===== config.mk =====
export PLATFORM = ihp-sg13g2
export DESIGN_NAME = uart_midi_tx_flat
export DESIGN_NICKNAME = d
export VERILOG_FILES = /design/src/rtl/uart_midi_tx_pkg.sv /design/src/rtl/uart_midi_tx_if.sv /design/src/rtl/uart_midi_tx_byte.sv /design/src/rtl/uart_midi_tx.sv /design/src/flat_wrapper.sv
export SDC_FILE = /design/constraint.sdc
export NUM_CORES = 1
export LEC_CHECK = 0
export BUFFER_PORTS_ARGS = -buffer_cell sg13g2_buf_1
export CAP_MARGIN = 30
export CORE_MARGIN = 22
export CORE_UTILIZATION = 60
export CTS_CLUSTER_SIZE = 7
export DETAILED_ROUTE_END_ITERATION = 8
export PLACE_DENSITY = 0.83
export SLEW_MARGIN = 20
export SYNTH_ARGS = -nofsm -noshare
export SYNTH_HDL_FRONTEND = slang
export SYNTH_SLANG_ARGS = --single-unit

===== constraint.sdc =====
create_clock -name clk_in -period 3.4 [get_ports clk_in]
set_input_delay 0.68 -clock clk_in [delete_from_list [all_inputs] [get_ports clk_in]]
set_output_delay 0.68 -clock clk_in [all_outputs]
set_load 0.01 [all_outputs]

===== src/rtl/uart_midi_tx_pkg.sv =====
// Shared MIDI UART constants, FSM state types and the status-byte length decoder.
package uart_midi_tx_pkg;

  localparam int MIDI_BYTES        = 3;
  localparam int MIDI_BAUD         = 31250;
  localparam int MIDI_CLKS_PER_BIT = 3147;

  typedef enum logic [1:0] {TX_IDLE, TX_START, TX_DATA, TX_STOP} tx_state_e;
  typedef enum logic       {EV_IDLE, EV_SEND} ev_state_e;

  // Bytes in an event including status; 0 marks a non-status first byte (reject).
  function automatic logic [1:0] midi_msg_len(input logic [7:0] status);
    logic [1:0] len;
    len = 2'd0;
    if (status[7]) begin
      case (status[6:4])
        3'b100, 3'b101: len = 2'd2;
        3'b111: begin
          case (status)
            8'hF2:        len = 2'd3;
            8'hF1, 8'hF3: len = 2'd2;
            default:      len = 2'd1;
          endcase
        end
        default: len = 2'd3;
      endcase
    end
    return len;
  endfunction

endpackage


===== src/rtl/uart_midi_tx_if.sv =====
// Event handshake and line/status outputs of the MIDI UART transmitter.
interface uart_midi_tx_if #(parameter int MSG_BYTES = 3) ();
  logic                   valid_in;
  logic [MSG_BYTES*8-1:0] midi_bytes;
  logic                   ready_out;
  logic                   tx_out;
  logic                   busy_out;
  logic                   done_out;
  logic                   error_out;

  modport master (output valid_in, midi_bytes,
                  input  ready_out, tx_out, busy_out, done_out, error_out);
  modport slave  (input  valid_in, midi_bytes,
                  output ready_out, tx_out, busy_out, done_out, error_out);
endinterface


===== src/rtl/uart_midi_tx_byte.sv =====
// One 8N1 UART frame per accepted byte; ready rises on the last stop-bit cycle so
// a following byte starts with no idle gap.
module uart_tx_byte
  import uart_midi_tx_pkg::*;
#(
  parameter int CLKS_PER_BIT = MIDI_CLKS_PER_BIT
) (
  input  logic       clk_in,
  input  logic       rst_in,
  input  logic [7:0] byte_in,
  input  logic       valid_in,
  output logic       ready_out,
  output logic       tx_out
);

  localparam int            BW        = (CLKS_PER_BIT > 1) ? $clog2(CLKS_PER_BIT) : 1;
  localparam logic [BW-1:0] BAUD_LAST = BW'(CLKS_PER_BIT - 1);

  tx_state_e     state_q, state_d;
  logic [BW-1:0] baud_q, baud_d;
  logic [2:0]    bit_q, bit_d;
  logic [7:0]    sh_q, sh_d;
  logic          tx_q, tx_d;
  logic          bit_end;

  assign bit_end   = (baud_q == BAUD_LAST);
  assign ready_out = (state_q == TX_IDLE) || ((state_q == TX_STOP) && bit_end);
  assign tx_out    = tx_q;

  always_comb begin
    state_d = state_q;
    baud_d  = bit_end ? '0 : baud_q + BW'(1);
    bit_d   = bit_q;
    sh_d    = sh_q;
    case (state_q)
      TX_IDLE: begin
        baud_d = '0;
        bit_d  = '0;
        if (valid_in) begin
          state_d = TX_START;
          sh_d    = byte_in;
        end
      end
      TX_START: begin
        if (bit_end) begin
          state_d = TX_DATA;
          bit_d   = '0;
        end
      end
      TX_DATA: begin
        if (bit_end) begin
          sh_d = {1'b0, sh_q[7:1]};
          if (bit_q == 3'd7) state_d = TX_STOP;
          else               bit_d   = bit_q + 3'd1;
        end
      end
      TX_STOP: begin
        if (bit_end) begin
          if (valid_in) begin
            state_d = TX_START;
            sh_d    = byte_in;
          end else begin
            state_d = TX_IDLE;
          end
        end
      end
      default: state_d = TX_IDLE;
    endcase
    // Line level is registered from the next state so the output never glitches.
    case (state_d)
      TX_START: tx_d = 1'b0;
      TX_DATA:  tx_d = sh_d[0];
      default:  tx_d = 1'b1;
    endcase
  end

  always_ff @(posedge clk_in) begin
    if (rst_in) begin
      state_q <= TX_IDLE;
      baud_q  <= '0;
      bit_q   <= '0;
      sh_q    <= '0;
      tx_q    <= 1'b1;
    end else begin
      state_q <= state_d;
      baud_q  <= baud_d;
      bit_q   <= bit_d;
      sh_q    <= sh_d;
      tx_q    <= tx_d;
    end
  end

endmodule


===== src/rtl/uart_midi_tx.sv =====
// MIDI event transmitter: one event per handshake, 1-3 bytes by status, via uart_tx_byte.
// Optional MIDI_RUNNING_STATUS_EN omits a repeated channel status byte.
module uart_midi_tx
  import uart_midi_tx_pkg::*;
#(
  parameter int CLKS_PER_BIT = MIDI_CLKS_PER_BIT,
  parameter int MSG_BYTES    = MIDI_BYTES
) (
  input  logic          clk_in,
  input  logic          rst_in,
  uart_midi_tx_if.slave bus
);

  localparam int IW = (MSG_BYTES > 1) ? $clog2(MSG_BYTES) : 1;

  ev_state_e                   state_q, state_d;
  logic [MSG_BYTES-1:0][7:0]   ev_bytes, evt_q, evt_d;
  logic [IW-1:0]               idx_q, idx_d, last_q, last_d, first_idx, idx_nx;
  logic                        done_q, done_d, err_q, err_d;
  logic                        accept, byte_vld, byte_rdy, tx;
  logic [1:0]                  msg_len;
  logic [7:0]                  status, byte_data;

  // Element k holds the k-th byte in transmit order (0 = status).
  always_comb begin
    for (int k = 0; k < MSG_BYTES; k++)
      ev_bytes[k] = bus.midi_bytes[(MSG_BYTES-1-k)*8 +: 8];
  end

  assign status  = ev_bytes[0];
  assign msg_len = midi_msg_len(status);
  assign accept  = bus.valid_in && (state_q == EV_IDLE);
  assign idx_nx  = idx_q + IW'(1);

`ifdef MIDI_RUNNING_STATUS_EN
  logic [7:0] last_status_q, last_status_d;
  logic       rs_hit;

  always_comb begin
    last_status_d = last_status_q;
    rs_hit        = status[7] && (status < 8'hF0) && (status == last_status_q);
    if (accept && (msg_len != 2'd0)) begin
      if (status < 8'hF0)       last_status_d = status;
      else if (status <= 8'hF7) last_status_d = 8'h00;
    end
  end

  always_ff @(posedge clk_in) begin
    if (rst_in) last_status_q <= 8'h00;
    else        last_status_q <= last_status_d;
  end

  assign first_idx = rs_hit ? IW'(1) : '0;
`else
  assign first_idx = '0;
`endif

  always_comb begin
    state_d   = state_q;
    evt_d     = evt_q;
    idx_d     = idx_q;
    last_d    = last_q;
    done_d    = 1'b0;
    err_d     = 1'b0;
    byte_vld  = 1'b0;
    byte_data = ev_bytes[first_idx];
    case (state_q)
      EV_IDLE: begin
        if (accept) begin
          if (msg_len == 2'd0) begin
            err_d = 1'b1;
          end else begin
            // First byte goes straight from the bus so its start bit begins next cycle.
            state_d  = EV_SEND;
            evt_d    = ev_bytes;
            idx_d    = first_idx;
            last_d   = IW'(msg_len) - IW'(1);
            byte_vld = 1'b1;
          end
        end
      end
      EV_SEND: begin
        if (byte_rdy) begin
          if (idx_q == last_q) begin
            state_d = EV_IDLE;
            done_d  = 1'b1;
          end else begin
            idx_d     = idx_nx;
            byte_vld  = 1'b1;
            byte_data = evt_q[idx_nx];
          end
        end
      end
      default: state_d = EV_IDLE;
    endcase
  end

  always_ff @(posedge clk_in) begin
    if (rst_in) begin
      state_q <= EV_IDLE;
      evt_q   <= '0;
      idx_q   <= '0;
      last_q  <= '0;
      done_q  <= 1'b0;
      err_q   <= 1'b0;
    end else begin
      state_q <= state_d;
      evt_q   <= evt_d;
      idx_q   <= idx_d;
      last_q  <= last_d;
      done_q  <= done_d;
      err_q   <= err_d;
    end
  end

  uart_tx_byte #(.CLKS_PER_BIT(CLKS_PER_BIT)) u_byte (
    .clk_in    (clk_in),
    .rst_in    (rst_in),
    .byte_in   (byte_data),
    .valid_in  (byte_vld),
    .ready_out (byte_rdy),
    .tx_out    (tx)
  );

  assign bus.ready_out = (state_q == EV_IDLE);
  assign bus.busy_out  = (state_q == EV_SEND);
  assign bus.done_out  = done_q;
  assign bus.error_out = err_q;
  assign bus.tx_out    = tx;

endmodule

===== src/flat_wrapper.sv =====
// flat-port wrapper written by rule: the top's interface ports become plain ports
module uart_midi_tx_flat import uart_midi_tx_pkg::*;
#(
  parameter int CLKS_PER_BIT = MIDI_CLKS_PER_BIT,
  parameter int MSG_BYTES    = MIDI_BYTES
)
  (clk_in, rst_in, bus_valid_in, bus_midi_bytes, bus_ready_out, bus_tx_out, bus_busy_out, bus_done_out, bus_error_out);
  uart_midi_tx_if #(.MSG_BYTES(MSG_BYTES)) bus_i ();
  input  logic clk_in;
  input  logic rst_in;
  input wire logic [$bits(bus_i.valid_in)-1:0] bus_valid_in;
  input wire logic [$bits(bus_i.midi_bytes)-1:0] bus_midi_bytes;
  output wire logic [$bits(bus_i.ready_out)-1:0] bus_ready_out;
  output wire logic [$bits(bus_i.tx_out)-1:0] bus_tx_out;
  output wire logic [$bits(bus_i.busy_out)-1:0] bus_busy_out;
  output wire logic [$bits(bus_i.done_out)-1:0] bus_done_out;
  output wire logic [$bits(bus_i.error_out)-1:0] bus_error_out;
  assign bus_i.valid_in = bus_valid_in;
  assign bus_i.midi_bytes = bus_midi_bytes;
  assign bus_ready_out = bus_i.ready_out;
  assign bus_tx_out = bus_i.tx_out;
  assign bus_busy_out = bus_i.busy_out;
  assign bus_done_out = bus_i.done_out;
  assign bus_error_out = bus_i.error_out;
  uart_midi_tx #(.CLKS_PER_BIT(CLKS_PER_BIT), .MSG_BYTES(MSG_BYTES)) u_core (.clk_in(clk_in), .rst_in(rst_in), .bus(bus_i));
endmodule

-- Word level (Yosys, flattened, before mapping)
Index checks and enable logic that the tools add are counted.
W data, S select, Z words.
- add/subtract/negate cells: 4
- magnitude comparators: 1
- equality and inequality tests: 22
- multiplexer cells: 38
- bitwise logic cells: 4
- reductions and logical operators: 16
- operator list (kind ; count):
    $mux W8 ; 7
    $eq A8 B8 Y1 const B ; 3
    $pmux W8 S3 ; 1
    $mux W2 ; 10
    $bmux W8 S2 ; 1
    $ne A2 B2 Y1 const B ; 7
    $add A12 B1 Y12 const B ; 1
    $eq A12 B12 Y1 const B ; 1
    $eq A3 B3 Y1 const B ; 4
    $pmux W2 S2 ; 3
    $mux W3 ; 3
    $pmux W3 S3 ; 1
    $reduce_or A3 Y1 ; 3
    $mux W1 ; 8
    $pmux W2 S4 ; 1
    $reduce_and A4 Y1 ; 2
    $eq A2 B2 Y1 const B ; 3
    $pmux W1 S2 ; 3
    $reduce_and A3 Y1 ; 2
    $reduce_bool A3 Y1 ; 2
    $eq A2 B1 Y1 const B ; 2
    $logic_not A2 Y1 ; 2
    $not A1 Y1 ; 4
    $reduce_or A2 Y1 ; 2
    8 further kinds ; 9
- register bits after elaboration: 57
- bits of input ports: 27
- output and inout bits: 5

-- Longest topological paths before layout
Gate-level depths: netlist (run 1).
- depth after elaboration: 14
- gate-level depth with buffers: 8

-- Hierarchy
From an unflattened synthesis (run 1), not the netlist that was laid out.
- cells, all modules: 349
- area, all modules: 5667.8 um^2
- modules (own cells, without submodules) (module ; instances ; cells an instance ; area each (um^2)):
    uart_midi_tx ; 1 ; 187 ; 2969.9
    uart_tx_byte ; 1 ; 162 ; 2698.0

-- Worst setup path after synthesis (run 1)
Ideal clock, no wire load.
- path kind: input-to-reg
- start point: input port bus_valid_in
- end point: register u_core.u_byte.sh_q[7]
- arrival time: 1428 ps
- setup slack: 1834 ps
- stages on the path: 7
- path buffers: 1
- cells stage by stage: nor2b_1 > and2_1 > buf_1 > nor2_1 > o21ai_1 > nand3_1 > a221oi_1
- word-level cells in the longest chain between the ends: 6
- RTL lines (item ; RTL line ; text):
    start: declaration ; flat_wrapper.sv:11 ; input wire logic [$bits(bus_i.valid_in)-1:0] bus_valid_in;
    $logic_and A1 B1 Y1 (*) ; uart_midi_tx.sv:32 ; assign accept = bus.valid_in && (state_q == EV_IDLE);
    $mux W1 (*) ; uart_midi_tx.sv:69 ; if (accept) begin
    $pmux W1 S2 (*) ; uart_midi_tx.sv:67 ; case (state_q)
    $mux W8 (*) ; -- ;
    $mux W8 ; -- ;
    $pmux W8 S3 (*) ; -- ;
    end signal: assignment ; uart_midi_tx_byte.sv:82 ; sh_q <= '0;
    end signal: assignment ; uart_midi_tx_byte.sv:88 ; sh_q <= sh_d;
    end: declaration ; uart_midi_tx_byte.sv:22 ; logic [7:0] sh_q, sh_d;
Every way passes the cells marked *; elsewhere a longest branch is shown, timed or not. The select of a mux whose other input is x is not followed.
A chain may end at the register's enable or synchronous reset.

-- Worst setup path after layout (run 1)
- start point: input port bus_valid_in
- end point: register u_core.evt_q[15] (netlist name)
- word-level cells in the longest chain between the ends: 2
- RTL lines (item ; RTL line ; text):
    $logic_and A1 B1 Y1 ; uart_midi_tx.sv:32 ;
    $reduce_and A3 Y1 (no source line) ; -- ;
    end signal: assignment ; uart_midi_tx.sv:108 ; evt_q <= evt_d;
    end: declaration ; uart_midi_tx.sv:17 ; logic [MSG_BYTES-1:0][7:0] ev_bytes, evt_q, evt_d;
No other way between the ends.

==> reports/results.ini, run 1 <==
[status]
status=complete, but fails checks
violations=fanout limit

[logic_synthesis]
syn_avg_cell_area_um2=15.53
yosysWarningCount=1
synth_cells=366
ys_seq_area_frac=0.4913
ys_ff_latch=57
ys_types=30
synthesis.area_um2=5685

[global_route]
grt_pass1_vias=2843
grtUsageTotal=0.07551
grt_pass1_wl_mm=16.75
antenna_found_initial=0
grt_start_max_net_pins=17
grt-ovfl-total=0

[cells_and_area]
n_antenna_cell=0
final_area_um2=6742
area_growth_pct=18.61
drive_gt1_frac=0.03950
fin_nets=503
fillers=428
finalNonFillerCells=481

[placement]
io_buffers=31
place_ws_ns=1.322
postPlaceCellArea_um2=6312
gp_congestion=0.4970
hpwl_mm=8.103
placedCellCount=457

[route]
wl_per_cell_um=21.31
metal4_wirelength_um=371
route.detailed.drc=0
vias=2762
antenna_left=0
dr.first_iter.drc_count=130
firstDrtPassIters=4
wl_metal3_mm=4.358
drt-metal2-wl_mm=5.502
via_per_inst=5.742
wl_mm=10.25
top_layer=Metal5

[critical_path]
path_common_cell=buf_1
cpPeakStageDelay_ns=0.19
cp-end-kind=register
crit_buf_inv=5
cp.arrival_ns=1.95
path_delay_family=buffers and inverters
crit_chain=buf_1, nor2b_1, and2_1, buf_1, buf_1, buf_1, buf_1, nand2_1, a21oi_1
crit_slowest_cell=nor2b_1
worstPathMaxFanout=8
critical_path_class=in -> reg
critPathRequiredTime_ns=3.60
cp-start-kind=input pin

[clock_tree]
cts_buffers=17
cts_root_buf=buf_4
cts_tree=built
htreeDepth=4
cts.sinks=57
cts_resized=0
postCtsSetupBuffers=0
clk_pin_slew_ns=0.03
clock_latency_ns=0.34
cts_buffer_depth=2
cts_hold_buf=0

[timing]
clock.fmax_mhz=569.9
fin_tns_setup_ns=0
fin_crit_ns=1.755
rsz0062_at_grt=false
slew_headroom=0.8448
drv_fanout=1
tightestPinTransition_ns=0.3892
finalSetupViolCount=0
finalHoldViolations=0
fin_skew_ns=0.01149
slew_viol_final=0
timing.final.ws_setup_ns=1.645
period_share=0.5160

[power]
p_leak_nw=182.6
finalPower_w=0.001612
peakVddDrop_mv=1.447
cellPowerDensity_nw_per_um2=239.1

[job]
maxCapViolations=0

[die]
initial_core_util=0.6204
num_tap_cells=0
ios=32
die_height_um=141.3
die-width_um=141.3
coreArea_um2=9163
num_rows=25
dieArea_um2=19980

[worst_hold_path]
min_path_type=reg -> reg

[path summary, 6_finish.rpt]
path                         from              endpoint  slack [ns]  cells after the start
hold reg to reg   u_core.evt_q[7]       u_core.evt_q[7]        0.29                      2
setup reg to reg  u_core.idx_q[1]  u_core.u_byte.tx_out        1.78                      6
hold / removal    u_core.evt_q[7]       u_core.evt_q[7]        0.29                      2
setup / recovery     bus_valid_in      u_core.evt_q[15]        1.65                      9
[report_power, final]
group | internal [W] | switching, W
Clock | 0.000360 | 0.000199
Sequential | 0.000940 | 0.0000119
Combinational | 0.0000385 | 0.0000618
[worst min-delay path, stage by stage, from the launching register on]
cell and delay, ns:
dfrbpq_1 0.18, inv_1 0.03, a21oi_1 0.05
[cell usage after synthesis, drive strengths merged]
| master | instances | share of area |
|---|---|---|
| or4 | 1 | 0.0026 |
| nand3 | 13 | 0.021 |
| or2 | 9 | 0.014 |
| nor2 | 34 | 0.044 |
| nand3b | 2 | 0.0045 |
| o21ai | 20 | 0.032 |
| a221oi | 3 | 0.0077 |
| xnor2 | 5 | 0.013 |
| nor3 | 10 | 0.016 |
| inv | 10 | 0.0096 |
| buf | 20 | 0.031 |
| dfrbpq | 57 | 0.49 |
| a21oi | 44 | 0.070 |
| and2 | 6 | 0.0096 |
| nand4 | 4 | 0.0077 |
| nand2b | 10 | 0.016 |
| and4 | 2 | 0.0051 |
| nand2 | 60 | 0.077 |
| nor4 | 4 | 0.0077 |
| tiehi | 1 | 0.0013 |
| or3 | 2 | 0.0045 |
| a21o | 1 | 0.0022 |
| nor2b | 7 | 0.011 |
| and3 | 2 | 0.0045 |
| mux2 | 12 | 0.038 |
| a22oi | 17 | 0.032 |
| xor2 | 10 | 0.026 |
[cell type report]
class,instances,area (um2),area share
clock inverter,7,38.10,0.005651
sequential,57,2792,0.4142
clock buffer,17,391.9,0.05813
timing repair buffer,55,399.2,0.05920
inverter,10,54.43,0.008073
tie,57,413.7,0.06136
multi-input combinational,278,2653,0.3934
[kinds of logic (layout without fill, tap and decap cells)]
family	count (synthesis)	count (layout)	share of synthesized area
and+or+nand+nor	166	166	0.2455
AOI/OAI and AO/OA	85	85	0.1445
DFF	57	57	0.4913
buffers and inverters	30	89	0.04086
xor gates and xnor gates	15	15	0.03831
muxes	12	12	0.03831
other	1	57	0.001277
[per-layer routing]
| layer | GRT usage | vias up |
|---|---|---|
| Metal5 | 0 | - |
| Metal4 | 0 | 2 |
| Metal3 | 0.1146 | 70 |
| Metal2 | 0.1979 | 1218 |
| Metal1 | - | 1472 |
[cells in the final DEF (no fill, tap or decap), types with 12 or more instances in the layout]
cell | Yosys | routed
nor2_1 | 33 | 33
mux2_1 | 12 | 12
a21oi_1 | 44 | 44
nand2_1 | 59 | 59
dfrbpq_1 | 57 | 57
o21ai_1 | 20 | 20
buf_8 | 2 | 16
tiehi | 1 | 57
nand3_1 | 13 | 13
buf_1 | 18 | 55
a22oi_1 | 17 | 17
inv_1 | 10 | 17
[metrics by stage]
stage | utilization | hold WS, ns
6_report | 0.7358 | 0.2940
5_1_grt | 0.7358 | 0.3145
4_1_cts | 0.7358 | 0.2952
3_5_place_dp | 0.6889 | 0.2860
3_3_place_gp | 0.6889 | 0.2802
2_1_floorplan | - | 0.2701
[flip-flops by register name (all words and copies together) (netlist names)]
| register | cells |
|---|---|
| u_core.idx_q | 2 |
| u_core.u_byte.sh_q | 8 |
| u_core.last_q | 2 |
| u_core.bus.done_out | 1 |
| u_core.bus.busy_out | 1 |
| u_core.u_byte.tx_out | 1 |
| u_core.u_byte.state_q | 2 |
| u_core.bus.error_out | 1 |
| u_core.evt_q | 24 |
| u_core.u_byte.baud_q | 12 |
| u_core.u_byte.bit_q | 3 |
Note: power is estimated with default switching activity, not from simulation.
==> run 2, diff against run 1 <==
CORE_UTILIZATION = 59   (was 60)
PLACE_DENSITY = 0.82   (was 0.83)
clock period = 1.7 ns   (was 3.4 ns; I/O delays follow)
==> run 2 against run 1 <==
  * The run still ends with fanout limit unresolved
  * Largest cell class unchanged
  * Count of clock-buffer cells in the layout did not move
  * Combinational power up 100%
  * Sequential power rose by 100%
  * Register-to-register slack got worse by 1.5 ns
  * Die area increased by 1.2%
  * First-iteration DRC count up 33%
  * Hold slack got worse by 0.12 ns
==> reports/results.ini, run 2 (same netlist as run 1, synthesis figures left out) <==
[global_route]
grt_start_max_net_pins=17
antenna_found_initial=0
grt_pass1_wl_mm=17.11
grt-ovfl-total=0
grtUsageTotal=0.07621
grt_pass1_vias=2867

[route]
wl_metal3_mm=4.370
route.detailed.drc=0
via_per_inst=5.837
antenna_left=0
vias=2837
dr.first_iter.drc_count=173
firstDrtPassIters=4
metal4_wirelength_um=411
wl_mm=10.40
drt-metal2-wl_mm=5.568
wl_per_cell_um=21.40

[timing]
slew_viol_final=0
rsz0062_at_grt=false
slew_headroom=0.8789
fin_crit_ns=1.378
tightestPinTransition_ns=0.3038
finalHoldViolations=0
finalSetupViolCount=0
timing.final.ws_setup_ns=0.3223
clock.fmax_mhz=725.8
fin_tns_setup_ns=0
fin_skew_ns=0.007966
drv_fanout=1
period_share=0.8104

[cells_and_area]
final_cell_mix=nand2_1, buf_1, dfrbpq_1, tiehi, a21oi_1
seq_area_um2=2792
multi_input_area_um2=2653
top_register=u_core.evt_q
final_common_cell=nand2_1
n_antenna_cell=0
largest_reg_flops=24
drive_gt1_frac=0.04321
area_growth_pct=19.31
fin_nets=508
fillers=426
top_regs=u_core.evt_q x24, u_core.u_byte.baud_q x12, u_core.u_byte.sh_q x8

[worst_hold_path]
min_path_type=in -> reg
hp-start=bus_midi_bytes[4]

[placement]
io_buffers=31
place_ws_ns=0.1951
hpwl_mm=8.003
gp_congestion=0.4860

[clock_tree]
cts_hold_buf=0
cts_root_buf=buf_4
cts.sinks=57
cts_buffers=17
htreeDepth=4
clk_pin_slew_ns=0.03
cts_tree=built
postCtsSetupBuffers=0
cts_resized=0
cts_buffer_depth=2
clock_latency_ns=0.33

[critical_path]
cp-end-kind=register
crit_chain=xor2_1, o21ai_1, nand3_1, a22oi_1, a221oi_1, a22oi_1
crit_buf_inv=0
critical_path_class=reg -> reg
path_delay_family=compound AO/OA/AOI/OAI gates
cp.arrival_ns=1.57
crit_slowest_cell=dfrbpq_1
cpPeakStageDelay_ns=0.27
r2r_start=u_core.idx_q[1]
cp-start-kind=register
worstPathMaxFanout=6
critPathRequiredTime_ns=1.89
path_common_cell=a22oi_1
critical_path.startpoint=u_core.idx_q[1]

[die]
die-width_um=142.2
coreArea_um2=9253
ios=32
die_height_um=142.2
num_rows=25
initial_core_util=0.6143
num_tap_cells=0
dieArea_um2=20210

[status]
status=complete, but fails checks
violations=fanout limit

[power]
finalPower_w=0.003219
cellPowerDensity_nw_per_um2=474.7
p_leak_nw=187.7
peakVddDrop_mv=6.360

[job]
maxCapViolations=0

## run 2: worst paths after layout
path	slack, ns	cells after the start	end
hold / removal	0.18	3	u_core.evt_q[20]
hold reg to reg	0.29	2	u_core.evt_q[7]
setup / recovery	0.32	6	u_core.u_byte.tx_out
setup reg to reg	0.32	6	u_core.u_byte.tx_out
## run 2: metal layers
metal	track usage	vias up	part of all wire
Metal1	-	1486	-
Metal2	0.2003	1263	0.54
Metal3	0.1153	83	0.42
Metal4	0	5	0.040
Metal5	0	-	0.0050
## run 2: cell type report
type / count / area share
Clock buffer: 17 / 0.05778
Clock inverter: 7 / 0.005618
Inverter: 10 / 0.008026
Multi-Input combinational cell: 278 / 0.3911
Sequential cell: 57 / 0.4117
Tie cell: 57 / 0.06100
Timing Repair Buffer: 60 / 0.06474
## run 2: worst min-delay path, cell delays in order
cell	delay [ns]
buf_1	0.05
nand2_1	0.03
a21oi_1	0.05
## run 2: power breakdown
part,switching (W),total [W],internal (W)
Sequential,0.0000236,0.00190,0.00188
Clock,0.000392,0.00111,0.000719
Combinational,0.000125,0.000203,0.0000779
Total,0.000541,0.00322,0.00268
## run 2: metrics by stage
step                        util  std cells  hold WS (ns)  cell area (um2)
after floorplan                -        422        0.2701             6091
after global placement    0.6865        462        0.2808             6352
after detailed placement  0.6865        462        0.2848             6352
after CTS                 0.7329        486        0.1630             6782
after global routing      0.7329        486        0.1485             6782
final                     0.7329        486        0.1778             6782
==> run 3, diff against run 2 <==
CORE_UTILIZATION = 53   (was 59)
PLACE_DENSITY = 0.77   (was 0.82)
clock period = 1.16 ns   (was 1.7 ns; I/O delays follow)
==> run 3 against run 2 <==
  * The flow finishes with violations (fanout limit, setup timing)
  * Final cell count grew 18%
  * Sequential share of layout area down 4.6 points
  * Worst setup slack worse by 0.42 ns
  * Total power grew 50%
  * Clock power up 49%
  * Register-to-register slack lost 0.42 ns
  * Critical path depth grew 1
  * Critical endpoint is now u_core.u_byte.sh_q[4]
==> reports/results.ini, run 3 (same netlist as run 1, synthesis figures left out) <==
[timing]
timing.final.ws_setup_ns=-0.09523
drv_fanout=1
finalSetupViolCount=13
period_share=1.082
clock.fmax_mhz=796.7
tightestPinTransition_ns=0.2004
slew_headroom=0.9201
fin_skew_ns=0.008255
fin_crit_ns=1.255
rsz0062_at_grt=true
finalHoldViolations=0
slew_viol_final=0

[cells_and_area]
drive_gt1_frac=0.1309
n_antenna_cell=0
largest_reg_flops=24
top_register=u_core.evt_q
fillers=483
final_cell_mix=buf_1, nand2_1, tiehi
fin_util=0.7268
fin_nets=595
top_regs=u_core.evt_q x24, u_core.u_byte.baud_q x12, u_core.u_byte.sh_q x8
final_common_cell=buf_1
area_growth_pct=34.66

[route]
firstDrtPassIters=4
antenna_left=0
vias=3228
metal4_wirelength_um=734
via_per_inst=5.634
wl_mm=12.06
wl_metal3_mm=5.072
drt-metal2-wl_mm=6.226
route.detailed.drc=0
dr.first_iter.drc_count=266
wl_per_cell_um=21.05

[die]
initial_core_util=0.5397
coreArea_um2=10530
num_rows=27
dieArea_um2=21780
num_tap_cells=0
die-width_um=147.6
die_height_um=147.6
ios=32

[critical_path]
cp-end-kind=register
critical_path_class=reg -> reg
worstPathMaxFanout=3
cp-start-kind=register
critPathRequiredTime_ns=1.35
cp.arrival_ns=1.45

[power]
p_leak_nw=223.3
pwr-share-seq=0.580
swShare=0.1748
p_comb_frac=0.077
clock_power_share=0.343
cellPowerDensity_nw_per_um2=629.3
cell_internal_pwr_w=0.003975
peakVddDrop_mv=8.246
p_sw_w=0.0008418

[global_route]
grtUsageTotal=0.07656
grt_start_max_net_pins=17
grt-ovfl-total=0
grt_pass1_vias=3167
antenna_found_initial=0
grt_pass1_wl_mm=18.93

[clock_tree]
clock_latency_ns=0.34
clk_pin_slew_ns=0.03
cts_buffers=17
cts_buffer_depth=2
cts_root_buf=buf_4
cts_tree=built
htreeDepth=4
cts.sinks=57

[placement]
io_buffers=31
hpwl_mm=8.635
place_ws_ns=-0.08354
gp_congestion=0.4974

[status]
status=complete, but fails checks
violations=fanout limit, setup timing

[worst_hold_path]
min_path_type=in -> reg

[job]
maxCapViolations=0

==> run 3: cell types whose count changed in the layout (fill, tap and decap cells not counted), sizes merged <==
| cell | before | now |
|---|---|---|
| buf | 77 | 164 |
==> run 3: layout make-up <==
| class | count | area (um2) | share of cell area |
|---|---|---|---|
| sequential | 57 | 2803 | 0.3662 |
| multi-input combinational | 278 | 2754 | 0.3598 |
| timing repair buffer | 147 | 1199 | 0.1567 |
| tie | 57 | 413.7 | 0.05404 |
| clock buffer | 17 | 391.9 | 0.05120 |
| inverter | 10 | 54.43 | 0.007111 |
| clock inverter | 7 | 38.10 | 0.004977 |
==> run 3: what timing repair did <==
action / 4_1_cts / 5_1_grt
gates resized for setup: 10 / 36
endpoints found under the hold margin: 0 / 0
setup buffers: 25 / 18
pin swaps: 14 / 29
cloned: 0 / 0
endpoints found under the setup margin: 18 / 46
hold buffers: 0 / 0
==> run 3: worst paths after layout <==
path | start | end | slack [ns] | depth (start not counted)
setup / recovery | u_core.u_byte.baud_q[1] | u_core.u_byte.sh_q[4] | -0.1 | 7
hold / removal | bus_midi_bytes[3] | u_core.evt_q[19] | 0.06 | 3
setup reg to reg | u_core.u_byte.baud_q[1] | u_core.u_byte.sh_q[4] | -0.1 | 7
hold reg to reg | u_core.evt_q[19] | u_core.evt_q[19] | 0.30 | 2
==> run 3: power by group through the flow <==
| stage | sequential [W] | clock, W | combinational (W) |
|---|---|---|---|
| global route | 0.00280 | 0.00177 | 0.000411 |
| global placement | 0.00281 | 0 | 0.000312 |
| finish | 0.00279 | 0.00165 | 0.000373 |
| CTS | 0.00279 | 0.00167 | 0.000336 |
| detailed placement | 0.00282 | 0 | 0.000321 |
| floorplan | 0.00281 | 0 | 0.000205 |
==> run 3: through the flow <==
stage	instances	power (W)	hold slack [ns]	setup TNS, ns	instance area [um2]
final	573	0.004817	0.06409	-0.5230	7655
after global routing	573	0.004982	0.02729	-2.280	7655
after CTS	563	0.004802	0.04975	-0.1154	7410
after detailed placement	514	0.003137	0.2916	-0.7833	6759
after global placement	514	0.003125	0.2871	-0.05841	6759
after floorplan	422	0.003010	0.2701	-0.08486	6093
==> run 3: worst max-delay path: stages, from the launching register on <==
cell and delay, ns:
dfrbpq_1 0.19, buf_2 0.08, nand2b_1 0.08, or4_1 0.26, or2_1 0.15, o21ai_1 0.12
a21oi_1 0.11, nor4_2 0.13
==> run 3: metal layers <==
metal   vias up  share of wire  global-route usage
Metal1     1658              -                   -
Metal2     1427           0.52              0.2020
Metal3      141           0.42              0.1151
Metal4        2          0.061                   0
Metal5        -         0.0022                   0
